File: config.mk
export PLATFORM = asap7
export DESIGN_NAME = seq_bin2bcd_dd
export DESIGN_NICKNAME = d
export VERILOG_FILES = /design/src/rtl/seq_bin2bcd_dd.sv
export SDC_FILE = /design/constraint.sdc
export NUM_CORES = 1
export LEC_CHECK = 0
export ABC_AREA = 0
export ABC_CLOCK_PERIOD_IN_PS = 420
export BUFFER_PORTS_ARGS = -buffer_cell BUFx4_ASAP7_75t_R
export CAP_MARGIN = 20
export CORE_MARGIN = 1.2
export CORE_UTILIZATION = 45
export CORNER = BC
export DETAILED_ROUTE_END_ITERATION = 16
export PLACE_DENSITY = 0.66
export SLEW_MARGIN = 10
export SYNTH_ARGS = -nofsm -noshare
export SYNTH_HDL_FRONTEND = slang
export SYNTH_SLANG_ARGS = --single-unit
File: constraint.sdc
# times in ps, capacitances in fF
create_clock -name clk -period 420 [get_ports clk]
set_input_delay 21 -clock clk [delete_from_list [all_inputs] [get_ports clk]]
set_output_delay 21 -clock clk [all_outputs]
set_load 1 [all_outputs]
File: src/rtl/seq_bin2bcd_dd.sv
// Iterative double-dabble binary-to-BCD converter: one add-3/shift step per clock, BIN_W steps per result.
// Optional feature macro: DD_SIGNED_EN (two's-complement operand, adds the sign output).
module seq_bin2bcd_dd #(
    parameter int BIN_W      = 8,
    parameter int BCD_DIGITS = 3
) (
    input  logic                    clk,
    input  logic                    rst_n,
    input  logic                    start,
    input  logic [BIN_W-1:0]        bin_in,
    output logic                    busy,
    output logic                    done,
    output logic [4*BCD_DIGITS-1:0] bcd_out,
    output logic                    overflow
`ifdef DD_SIGNED_EN
    ,
    output logic                    sign
`endif
);

    localparam int BCD_W = 4 * BCD_DIGITS;
    localparam int SR_W  = BCD_W + BIN_W;
    localparam int CNT_W = (BIN_W + 1 > 1) ? $clog2(BIN_W + 1) : 1;
    localparam logic [CNT_W-1:0] LAST_STEP = CNT_W'(BIN_W - 1);

    typedef enum logic {
        IDLE = 1'b0,
        RUN  = 1'b1
    } state_t;

    state_t             state_reg;
    state_t             state_next;
    logic [BIN_W-1:0]   bin_reg;
    logic [BCD_W-1:0]   digit_reg;
    logic               ovf_sticky_reg;
    logic [CNT_W-1:0]   count_reg;

    logic               accept;
    logic               last_step;
    logic [BIN_W-1:0]   operand;
    logic [BCD_W-1:0]   digit_adj;
    logic [SR_W-1:0]    shift_next;
    logic               bit_out;

`ifdef DD_SIGNED_EN
    logic               sign_pend_reg;
    logic               operand_neg;

    // Magnitude stays BIN_W bits unsigned, so the most negative value maps to 2^(BIN_W-1).
    assign operand_neg = bin_in[BIN_W-1];
    assign operand     = operand_neg ? (~bin_in + BIN_W'(1)) : bin_in;
`else
    assign operand     = bin_in;
`endif

    assign accept    = (state_reg == IDLE) && start;
    assign last_step = (state_reg == RUN) && (count_reg == LAST_STEP);
    assign busy      = (state_reg == RUN);

    // Per-digit add-3 correction; no carry propagates between digits.
    generate
        for (genvar gi = 0; gi < BCD_DIGITS; gi++) begin : g_digit
            assign digit_adj[4*gi +: 4] = (digit_reg[4*gi +: 4] >= 4'd5)
                                          ? (digit_reg[4*gi +: 4] + 4'd3)
                                          : digit_reg[4*gi +: 4];
        end
    endgenerate

    assign bit_out    = digit_adj[BCD_W-1];
    assign shift_next = {digit_adj[BCD_W-2:0], bin_reg, 1'b0};

    always_ff @(posedge clk or negedge rst_n) begin
        if (!rst_n) begin
            state_reg <= IDLE;
        end else begin
            state_reg <= state_next;
        end
    end

    always_comb begin
        state_next = state_reg;
        case (state_reg)
            IDLE: begin
                if (start) begin
                    state_next = RUN;
                end
            end
            RUN: begin
                if (count_reg == LAST_STEP) begin
                    state_next = IDLE;
                end
            end
            default: state_next = IDLE;
        endcase
    end

    always_ff @(posedge clk or negedge rst_n) begin
        if (!rst_n) begin
            bin_reg        <= '0;
            digit_reg      <= '0;
            ovf_sticky_reg <= 1'b0;
            count_reg      <= '0;
            done           <= 1'b0;
            bcd_out        <= '0;
            overflow       <= 1'b0;
`ifdef DD_SIGNED_EN
            sign_pend_reg  <= 1'b0;
            sign           <= 1'b0;
`endif
        end else begin
            done <= 1'b0;
            if (accept) begin
                bin_reg        <= operand;
                digit_reg      <= '0;
                ovf_sticky_reg <= 1'b0;
                count_reg      <= '0;
`ifdef DD_SIGNED_EN
                sign_pend_reg  <= operand_neg;
`endif
            end else if (state_reg == RUN) begin
                digit_reg      <= shift_next[SR_W-1:BIN_W];
                bin_reg        <= shift_next[BIN_W-1:0];
                ovf_sticky_reg <= ovf_sticky_reg | bit_out;
                count_reg      <= count_reg + CNT_W'(1);
                if (last_step) begin
                    // Publish including the bit shifted out on this final step.
                    bcd_out  <= shift_next[SR_W-1:BIN_W];
                    overflow <= ovf_sticky_reg | bit_out;
                    done     <= 1'b1;
`ifdef DD_SIGNED_EN
                    sign     <= sign_pend_reg;
`endif
                end
            end
        end
    end

endmodule
---- Yosys cells after proc, flatten, opt, wreduce, memory -nomap -nowiden ----
Index checks and enable logic that the tools add are counted.
Widths: inputs -> output; s select.
operators by class
  $add $sub $neg .......................... 4
  multiply operators ...................... 0
  divide/modulo/power cells ............... 0
  $lt $le $gt $ge ......................... 3
  equality and inequality tests ........... 1
  shift operators ......................... 0
  muxes and demuxes ....................... 17
  bitwise gates (word level) .............. 3
  reductions and logical operators ........ 4
operators with widths
  kind                 number
  $mux 12              2
  $mux 4               5
  $mux 8               2
  $add 4x2->4 const B  3
  $ge 4x3->1 const B   3
  $mux 1               7
  $add 4x1->4 const B  1
  $eq 4x3->1 const B   1
  $reduce_and 3->1     1
  $logic_and 1x1->1    2
  $not 1->1            2
  $pmux 1 s2           1
  $reduce_bool 2->1    1
  $or 1x1->1           1
word-level totals
  flip-flop bits (word level) ............. 40
  latch bits .............................. 0
  RAM bits ................................ 0
  memory bits (read-only) ................. 0
  output and inout port bits .............. 15
  memories ................................ 0

---- Depth between registers and ports, before layout ----
Gate-level depths: netlist of the first run.
  depth in word-level cells ............... 5
  depth in mapped cells ................... 6
  depth with buffers taken out ............ 5

---- Worst setup path before layout of the first run ----
OpenSTA, ideal clock, no wires.
  path kind ............................... flip-flop to flip-flop
  start ................................... register count_reg[0]
  end ..................................... register bcd_out[1]
  arrival time ............................ 162.3 ps
  required time ........................... 405.3 ps
  slack ................................... 243.1 ps
  cell stages (with the launch flop) ...... 6
  cell sequence ........................... DFFASRHQNx1 > OR3x1 > OR3x2 > BUFx3 > NAND2x1 > OA21x2
on the way
  cells in the longest elaborated chain, start to end .. 3
ends and longest elaborated chain
  what                        line  RTL
  start: declaration          36    logic [CNT_W-1:0] count_reg;
  start signal: assignment    124   count_reg <= count_reg + CNT_W'(1);
  $eq 4x3->1                  57    assign last_step = (state_reg == RUN) && (count_reg == LAST_STEP);
  $logic_and 1x1->1           57
  $reduce_and 3->1 (no line)  -
  end signal: assignment      127   bcd_out <= shift_next[SR_W-1:BIN_W];
  end: declaration            13    output logic [4*BCD_DIGITS-1:0] bcd_out,
Every way passes these cells.
A chain may end at the register's enable or synchronous reset.

---- Worst setup path after layout of the first run ----
  start ................................... register state_reg, in the netlist busy
  end ..................................... output busy
RTL lines
  what                      line  RTL
  start: declaration        31    state_t state_reg;
  start signal: assignment  76    state_reg <= state_next;
  end: declaration          11    output logic busy,
No word-level cell between the ends.

==> results of run 1 <==
[power by group through the flow]
stage	Combinational [uW]	Clock, uW	Sequential [uW]
after detailed placement	370	0	317
after CTS	371	107	313
after global routing	388	112	319
final	368	106	313
after floorplan	326	0	293
after global placement	369	0	317
[routing by layer]
layer	up-vias	GRT usage [%]
M7	-	0
M6	0	0
M5	0	2.01
M4	22	1.97
M3	71	10.4
M2	1021	12.8
M1	730	-
[critical path: stages (launching register included)]
cell and delay, ps:
DFFASRHQNx1 81, INVx1 72, BUFx4 37
[placed cells by master, fill, tap and decap left out, drive strengths merged]
cell type	instances
AND2	9
AND3	6
AO21	18
AO32	2
AOI21	13
BUF	36
DFFASRHQN	40
INV	26
NAND2	20
NAND3	1
NOR2	2
OA21	9
OA211	11
OAI21	7
OAI22	6
OR3	7
TIEHI	40
XNOR2	4
XOR2	1
[final timing paths]
kind,slack [ps],startpoint,cells past startpoint,to
setup / recovery,166,busy,2,busy
hold / removal,-5,rst_n,2,bin_reg[1]
setup reg to reg,203,busy,4,bcd_out[4]
hold reg to reg,37,bin_reg[5],1,bin_reg[6]
max in group asynchronous,391,rst_n,2,bin_reg[5]
min in group clk,4,bin_in[0],2,bin_reg[0]
[logic make-up (layout without fill, tap and decap cells)]
kind of cell           after synthesis  in the layout  synth area share (%)
AO/OA/AOI/OAI                       66             66                  24.4
XOR/XNOR                             5              5                  2.71
buffers and inverters               37             62                  7.45
flip-flops                          40             40                  51.3
other                                1             40                 0.148
AND/OR/NAND/NOR                     45             45                  14.0
[final cells by class]
cell class              instances  area, um^2  share of cell area (%)
tie cells                      40        1.75                    4.90
multi-input cells             116        12.2                    34.0
flip-flops and latches         40        15.2                    42.4
clock buffers                   8        1.01                    2.82
repair buffers                 28        2.78                    7.79
inverters                      26        1.18                    3.30
well taps                      58        1.69                    4.73
[repair_timing]
item                                    in CTS  in global routing
endpoints found under the hold margin       40                  1
endpoints found under the setup margin       0                  0
hold buffers                                 1                  1
[per-stage QoR]
| stage | total power (uW) | hold WS (ps) | cell area [um^2] | setup slack, ps |
|---|---|---|---|---|
| 6_report | 787 | -4.57 | 35.7 | 166 |
| 5_1_grt | 819 | 0.311 | 35.7 | 154 |
| 4_1_cts | 791 | 0.556 | 35.7 | 166 |
| 3_5_place_dp | 688 | 36.2 | 34.6 | 208 |
| 3_3_place_gp | 687 | 35.6 | 34.6 | 210 |
| 2_1_floorplan | 618 | 4.10 | 31.3 | 243 |
==> results.py, run 1 <==
metrics = {
    "outcome": {
        "outcome": "finished, violations left",
        "violations": "negative hold slack",
    },
    "routing": {
        "drt_iter0_markers": 49,
        "firstDrtPassIters": 3,
        "wl_m4_um": 27,
        "wl_um": 464,
        "wl_m3_um": 226,
        "wl_m2_um": 189,
        "num_vias": 1844,
        "top_layer": "M5",
        "wl_per_cell_um": 1.47,
        "post-route-drc-count": 0,
        "detail-route-antenna-nets": 0,
        "routed_via_density": 5.84,
    },
    "finish": {
        "fill_cells": 351,
        "area_growth_pct": 20.9,
        "finalNonFillerCells": 316,
        "n_antenna_cell": 0,
        "finish.utilization_pct": 56.7,
        "drive_gt1_share_pct": 28.7,
        "fin_nets": 268,
    },
    "clock_tree": {
        "cts_tree": "built",
        "htree_levels": 2,
        "cts_root_buf": "BUFx2",
        "clock_sinks": 40,
        "clkTransAtPathRegs_ps": 26,
        "postCtsResizedCells": 0,
        "post-cts-setup-buffers": 0,
        "clock_latency_ps": 39,
        "cts_buffers": 5,
        "cts_buffer_depth": 2,
    },
    "sta": {
        "finalHoldWorstSlack_ps": -4.57,
        "tns_ps": 0,
        "worst_slew_pin_slew_ps": 117,
        "hold_viol": 6,
        "fmax_ghz": 3.93,
        "layout_min_cycle_time_ps": 254,
        "relSlewSlack_pct": 63.3,
        "finalMaxSlewViolations": 0,
        "setup-violations-final": 0,
        "finClkSkew_ps": 3.67,
        "period_share_pct": 60.5,
        "grt_setup_unrepaired": "no",
    },
    "yosys": {
        "ys_types": 25,
        "async_reset_ff_share_pct": 100,
        "synth_top_area_share_pct": 51.3,
        "syn_avg_cell_area_um2": 0.152,
        "yosysMostFrequentCell": "DFFASRHQNx1",
        "syn-cell-area_um2": 29.6,
        "yosysTopAreaCell": "DFFASRHQNx1",
        "ys_ff_latch": 40,
        "ys_top_cells_by_area": "DFFASRHQNx1, NAND2x1, AO21x1",
        "yosysSeqAreaShare_pct": 51.3,
        "ys_warn_count": 1,
        "syn_inst": 194,
        "synth_commonest_cells": "DFFASRHQNx1, INVx1, NAND2x1, AO21x1, AOI21x1",
        "ys_dominant_reg_cell": "DFFASRHQNx1",
    },
    "setup_path": {
        "worstPathRequired_ps": 399,
        "critPathKind": "reg -> out",
        "start_kind": "register",
        "path_max_fanout": 18,
        "cp.arrival_ps": 233,
        "cp-end-kind": "output pin",
    },
    "global_route": {
        "grt_pass1_vias": 1770,
        "grt_pass1_wl_um": 796,
        "grt-ovfl-total": 0,
        "grt_start_max_net_pins": 41,
        "grt_util_all_layers_pct": 5.53,
    },
    "floorplan": {
        "core_um2": 63.0,
        "die_x_um": 10.5,
        "num_rows": 29,
        "io_pins": 26,
        "die_y_um": 10.5,
        "die_area_um2": 110,
        "initial_utilization_pct": 46.9,
    },
    "power": {
        "ir_drop_uv": 4760,
        "power.switching_uw": 285,
        "pwr-share-comb_pct": 46.8,
        "clockPowerShare_pct": 13.5,
        "powerDensity_mw_per_mm2": 22000,
        "cellInternalPower_uw": 502,
        "swShare_pct": 36.2,
        "p_leak_uw": 0.0164,
        "seqPwrFrac_pct": 39.7,
    },
    "placement": {
        "gp_congestion": 0.528,
        "dp_hpwl_um": 325,
        "placed_cells": 306,
        "numPortBuffers": 25,
    },
    "flow_run": {
        "maxCapViolCount": 0,
    },
    "worst_hold_path": {
        "hp-class": "in -> async",
    },
}
(Power assumes the default switching activity.)
==> run 2, diff against run 1 <==
--- a/config.mk
+++ b/config.mk
@@ -5,8 +5,8 @@
 export SDC_FILE = /design/constraint.sdc
 export NUM_CORES = 1
 export LEC_CHECK = 0
-export ABC_AREA = 0
-export ABC_CLOCK_PERIOD_IN_PS = 420
+export ABC_AREA = 1
+export ABC_CLOCK_PERIOD_IN_PS = 265
 export BUFFER_PORTS_ARGS = -buffer_cell BUFx4_ASAP7_75t_R
 export CAP_MARGIN = 20
 export CORE_MARGIN = 1.2
==> constraint.sdc (replaced) <==
# times in ps, capacitances in fF
create_clock -name clk -period 265 [get_ports clk]
set_input_delay 13.25 -clock clk [delete_from_list [all_inputs] [get_ports clk]]
set_output_delay 13.25 -clock clk [all_outputs]
set_load 1 [all_outputs]
==> results.py, run 2 <==
metrics = {
    "outcome": {
        "outcome": "completed",
    },
    "setup_path": {
        "critPathTopFamily": "simple AND/OR/NAND/NOR gates",
        "cp-end-kind": "register",
        "critical-path-slowest-cell": "DFFASRHQNx1",
        "start_kind": "register",
        "path_max_fanout": 16,
        "critPathBufInv": 1,
        "cp.arrival_ps": 220,
        "crit_path_max_incr_delay_ps": 62,
        "path_cells": "NOR2x2, NAND3x2, INVx3, NAND2x2, OAI21x1",
        "critPathKind": "reg -> reg",
        "worstPathRequired_ps": 299,
    },
    "floorplan": {
        "die_area_um2": 115,
        "io_pins": 26,
        "initial_utilization_pct": 46.4,
        "die_x_um": 10.7,
        "num_rows": 30,
        "core_um2": 66.9,
        "die_y_um": 10.7,
    },
    "routing": {
        "wl_m3_um": 240,
        "detail-route-antenna-nets": 0,
        "wl_m4_um": 32,
        "wl_m2_um": 199,
        "num_vias": 1995,
        "wl_um": 490,
        "firstDrtPassIters": 4,
        "post-route-drc-count": 0,
        "drt_iter0_markers": 25,
        "wl_per_cell_um": 1.42,
        "routed_via_density": 5.80,
    },
    "finish": {
        "fill_cells": 348,
        "mostFrequentLayoutCells": "INVx1, DFFASRHQNx1, TIEHIx1",
        "final_area_um2": 38.2,
        "fin_nets": 294,
        "n_antenna_cell": 0,
        "drive_gt1_share_pct": 23.6,
        "area_growth_pct": 23.0,
    },
    "yosys": {
        "ys_dominant_reg_cell": "DFFASRHQNx1",
        "async_reset_ff_share_pct": 100,
        "ys_ff_latch": 40,
        "yosysSeqAreaShare_pct": 48.8,
        "ys_types": 24,
        "syn_inst": 207,
        "synth_top_area_share_pct": 48.8,
        "ys_top_cells_by_area": "DFFASRHQNx1, OAI21x1, INVx1",
        "syn_avg_cell_area_um2": 0.150,
        "yosysTopAreaCell": "DFFASRHQNx1",
        "synth_commonest_cells": "DFFASRHQNx1, INVx1, OAI21x1, NAND2x1, NOR2x1",
        "ys_warn_count": 1,
        "syn-cell-area_um2": 31.1,
    },
    "clock_tree": {
        "cts_buffer_depth": 2,
        "cts_tree": "built",
        "htree_levels": 2,
        "clock_latency_ps": 39,
        "cts_buffers": 5,
        "clkTransAtPathRegs_ps": 26,
        "clock_sinks": 40,
        "post-cts-setup-buffers": 0,
        "cts_root_buf": "BUFx2",
    },
    "global_route": {
        "grt_pass1_vias": 1861,
        "grt-ovfl-total": 0,
        "grt_start_max_net_pins": 41,
        "grt_pass1_wl_um": 835,
        "grt_util_all_layers_pct": 5.75,
    },
    "flow_run": {
        "maxCapViolCount": 0,
    },
    "placement": {
        "gp_congestion": 0.528,
        "numPortBuffers": 25,
        "place_area_um2": 36.4,
        "dp_hpwl_um": 358,
    },
    "sta": {
        "setup-violations-final": 0,
        "finalMaxSlewViolations": 0,
        "fmax_ghz": 5.36,
        "worst_slew_pin_slew_ps": 134,
        "grt_setup_unrepaired": "no",
        "relSlewSlack_pct": 58.2,
        "layout_min_cycle_time_ps": 186,
        "period_share_pct": 70.4,
        "finClkSkew_ps": 3.44,
        "hold_viol": 0,
        "tns_ps": 0,
    },
    "worst_hold_path": {
        "hp-class": "in -> reg",
    },
    "power": {
        "ir_drop_uv": 6280,
        "p_leak_uw": 0.0161,
        "powerDensity_mw_per_mm2": 33900,
    },
}
## run 2: final timing paths
| path | slack [ps] | end | from | depth (start not counted) |
|---|---|---|---|---|
| min reg2reg | 44 | digit_reg[11] | digit_reg[11] | 1 |
| max in group asynchronous | 215 | digit_reg[6] | rst_n | 3 |
| min in group asynchronous | 19 | bin_reg[0] | rst_n | 3 |
| min | 4 | bin_reg[1] | bin_in[1] | 3 |
| max reg2reg | 79 | bcd_out[7] | count_reg[0] | 5 |
| max | 79 | bcd_out[7] | count_reg[0] | 5 |
## run 2: layout make-up
type                       instances  area (um^2)  share of cell area [%]
clock buffer                       8         1.01                    2.63
sequential                        40         15.2                    39.6
inverter                          44         2.01                    5.26
tie                               40         1.75                    4.57
tap                               60         1.75                    4.57
multi-input combinational        113         13.0                    33.9
timing repair buffer              39         3.60                    9.42
## run 2: through the flow
stage | util (%) | instances | worst slack [ps] | total power, uW | hold slack (ps)
5_1_grt | 57.1 | 344 | 70.9 | 1350 | 1.10
4_1_cts | 57.1 | 344 | 77.0 | 1300 | 2.61
6_report | 57.1 | 344 | 78.5 | 1290 | 4.21
3_3_place_gp | 54.3 | 324 | 79.6 | 1130 | 28.9
2_1_floorplan | - | 246 | 109 | 1030 | -3.65
3_5_place_dp | 54.3 | 324 | 79.2 | 1140 | 28.5
## run 2: power by group
group	switching (uW)	total [uW]	internal, uW
registers	92.1	453	361
clock network	73.4	167	93.3
logic	381	675	294
total	547	1290	748
## run 2: logic make-up after synthesis
kind of cell | after synthesis | share of synthesized area, %
xor gates and xnor gates | 6 | 3.10
and+or+nand+nor | 38 | 12.2
DFF | 40 | 48.8
other | 1 | 0.141
buffers and inverters | 53 | 9.38
AOI/OAI and AO/OA | 69 | 26.4
## run 2: tightest hold or removal path: stages
cell and delay (ps):
BUFx2 10, BUFx4 17, AO221x1 18
## run 2: timing repair
item	4_1_cts	5_1_grt
endpoints found under the setup margin	0	0
endpoints found under the hold margin	49	0
resized for setup	0	0
hold buffers	12	0
## run 2: routing by layer
metal  track usage (%)  share of wire [%]
M7                   0                  0
M6                   0                  0
M5                1.94                3.7
M4                1.83                6.5
M3                11.3                 49
M2                13.0                 41
==> run 3, diff against run 2 <==
--- a/config.mk
+++ b/config.mk
@@ -6,14 +6,14 @@
 export NUM_CORES = 1
 export LEC_CHECK = 0
 export ABC_AREA = 1
-export ABC_CLOCK_PERIOD_IN_PS = 265
+export ABC_CLOCK_PERIOD_IN_PS = 150
 export BUFFER_PORTS_ARGS = -buffer_cell BUFx4_ASAP7_75t_R
 export CAP_MARGIN = 20
 export CORE_MARGIN = 1.2
 export CORE_UTILIZATION = 45
 export CORNER = BC
 export DETAILED_ROUTE_END_ITERATION = 16
-export PLACE_DENSITY = 0.66
+export PLACE_DENSITY = 0.68
 export SLEW_MARGIN = 10
 export SYNTH_ARGS = -nofsm -noshare
 export SYNTH_HDL_FRONTEND = slang
==> constraint.sdc (replaced) <==
# times in ps, capacitances in fF
create_clock -name clk -period 150 [get_ports clk]
set_input_delay 7.5 -clock clk [delete_from_list [all_inputs] [get_ports clk]]
set_output_delay 7.5 -clock clk [all_outputs]
set_load 1 [all_outputs]
==> results.py, run 3 (synthesis gave the netlist of run 2 again) <==
metrics = {
    "floorplan": {
        "num_rows": 30,
        "core_um2": 66.9,
        "die_y_um": 10.7,
        "initial_utilization_pct": 46.4,
        "die_area_um2": 115,
        "io_pins": 26,
        "die_x_um": 10.7,
    },
    "sta": {
        "period_share_pct": 96.8,
        "setup-violations-final": 0,
        "relSlewSlack_pct": 59.9,
        "worst_slew_pin_slew_ps": 128,
        "finClkSkew_ps": 4.28,
        "finalMaxSlewViolations": 0,
        "fmax_ghz": 6.89,
        "layout_min_cycle_time_ps": 145,
        "hold_viol": 0,
        "grt_setup_unrepaired": "yes",
        "finalHoldWorstSlack_ps": 3.51,
    },
    "global_route": {
        "grt_pass1_vias": 1980,
        "grt_start_max_net_pins": 41,
        "grt_pass1_wl_um": 909,
        "grt-ovfl-total": 0,
        "grt_util_all_layers_pct": 6.24,
    },
    "placement": {
        "dp_hpwl_um": 369,
        "gp_congestion": 0.584,
        "place_area_um2": 37.3,
        "placed_cells": 333,
        "numPortBuffers": 25,
    },
    "routing": {
        "wl_m3_um": 257,
        "num_vias": 2053,
        "firstDrtPassIters": 4,
        "detail-route-antenna-nets": 0,
        "wl_m2_um": 209,
        "wl_um": 535,
        "wl_per_cell_um": 1.47,
        "post-route-drc-count": 0,
        "routed_via_density": 5.64,
        "drt_iter0_markers": 60,
        "top_layer": "M5",
        "wl_m4_um": 55,
    },
    "clock_tree": {
        "cts_tree": "built",
        "clkTransAtPathRegs_ps": 26,
        "cts_root_buf": "BUFx2",
        "cts_buffer_depth": 2,
        "clock_latency_ps": 40,
        "htree_levels": 2,
        "cts_buffers": 5,
        "clock_sinks": 40,
    },
    "power": {
        "powerDensity_mw_per_mm2": 59700,
        "design_power_total_uw": 2400,
        "ir_drop_uv": 11200,
        "p_leak_uw": 0.0178,
    },
    "finish": {
        "mostFrequentLayoutCells": "INVx1, DFFASRHQNx1, TIEHIx1",
        "n_antenna_cell": 0,
        "finalNonFillerCells": 364,
        "drive_gt1_share_pct": 28.6,
        "final_area_um2": 40.1,
        "area_growth_pct": 29.1,
        "fin_nets": 314,
    },
    "outcome": {
        "outcome": "completed",
    },
    "setup_path": {
        "start_kind": "register",
        "critical-path-slowest-cell": "DFFASRHQNx1",
        "critPathBufInv": 1,
        "path_max_fanout": 15,
        "path_cells": "BUFx3, OR2x2, OA21x2",
        "cp-end-kind": "register",
        "critPathTopFamily": "flip-flops",
        "cp.arrival_ps": 173,
        "crit_path_max_incr_delay_ps": 58,
        "worstPathRequired_ps": 178,
        "critPathKind": "reg -> reg",
    },
    "worst_hold_path": {
        "hp-class": "in -> reg",
    },
    "flow_run": {
        "maxCapViolCount": 0,
    },
}
## run 3: worst reg2reg max path: cells and delay by family, from the launching register on
family	cells	stage delay (ps)
flip-flops	1	58
buffers and inverters	1	34
AND/OR/NAND/NOR	1	28
AO/OA/AOI/OAI	1	14
## run 3: metrics by stage
step	TNS (ps)	setup slack (ps)	utilization, %
final	0	4.78	60.0
after detailed placement	0	4.62	55.7
after global placement	0	7.87	55.7
after CTS	0	1.01	59.3
after global routing	-9.26	-3.29	60.0
after floorplan	-51.3	-5.65	-
## run 3: final timing paths
check | startpoint | end | slack [ps] | cells past startpoint
worst max-delay path | busy | count_reg[1] | 5 | 3
worst min-delay path | start | ovf_sticky_reg | 4 | 4
worst max register to register | busy | count_reg[1] | 5 | 3
worst min register to register | bcd_out[6] | bcd_out[6] | 45 | 3
max in group asynchronous | rst_n | bin_reg[2] | 108 | 3
min in group asynchronous | rst_n | bcd_out[4] | 14 | 3
## run 3: timing repair
item,4_1_cts,5_1_grt
endpoints found under the setup margin,0,22
hold buffers,19,0
resized for setup,0,1
endpoints found under the hold margin,49,0
setup buffers,0,3
## run 3: power by group
group	total (uW)	internal, uW	switching, uW
Sequential	779	638	142
Combinational	1320	592	728
Clock	298	165	133
Total	2400	1390	1000
## run 3: cell type report
class	instances	area (um^2)
clock buffers	8	1.01
fillers	374	26.8
inverters	44	2.01
multi-input cells	114	13.1
flip-flops and latches	40	15.2
well taps	60	1.75
tie cells	40	1.75
repair buffers	58	5.34
## run 3: layer usage
layer	track usage, %	vias to the layer above
M7	0	-
M6	0	0
M5	1.90	0
M4	2.62	16
M3	12.3	93
M2	13.7	1134
M1	-	810
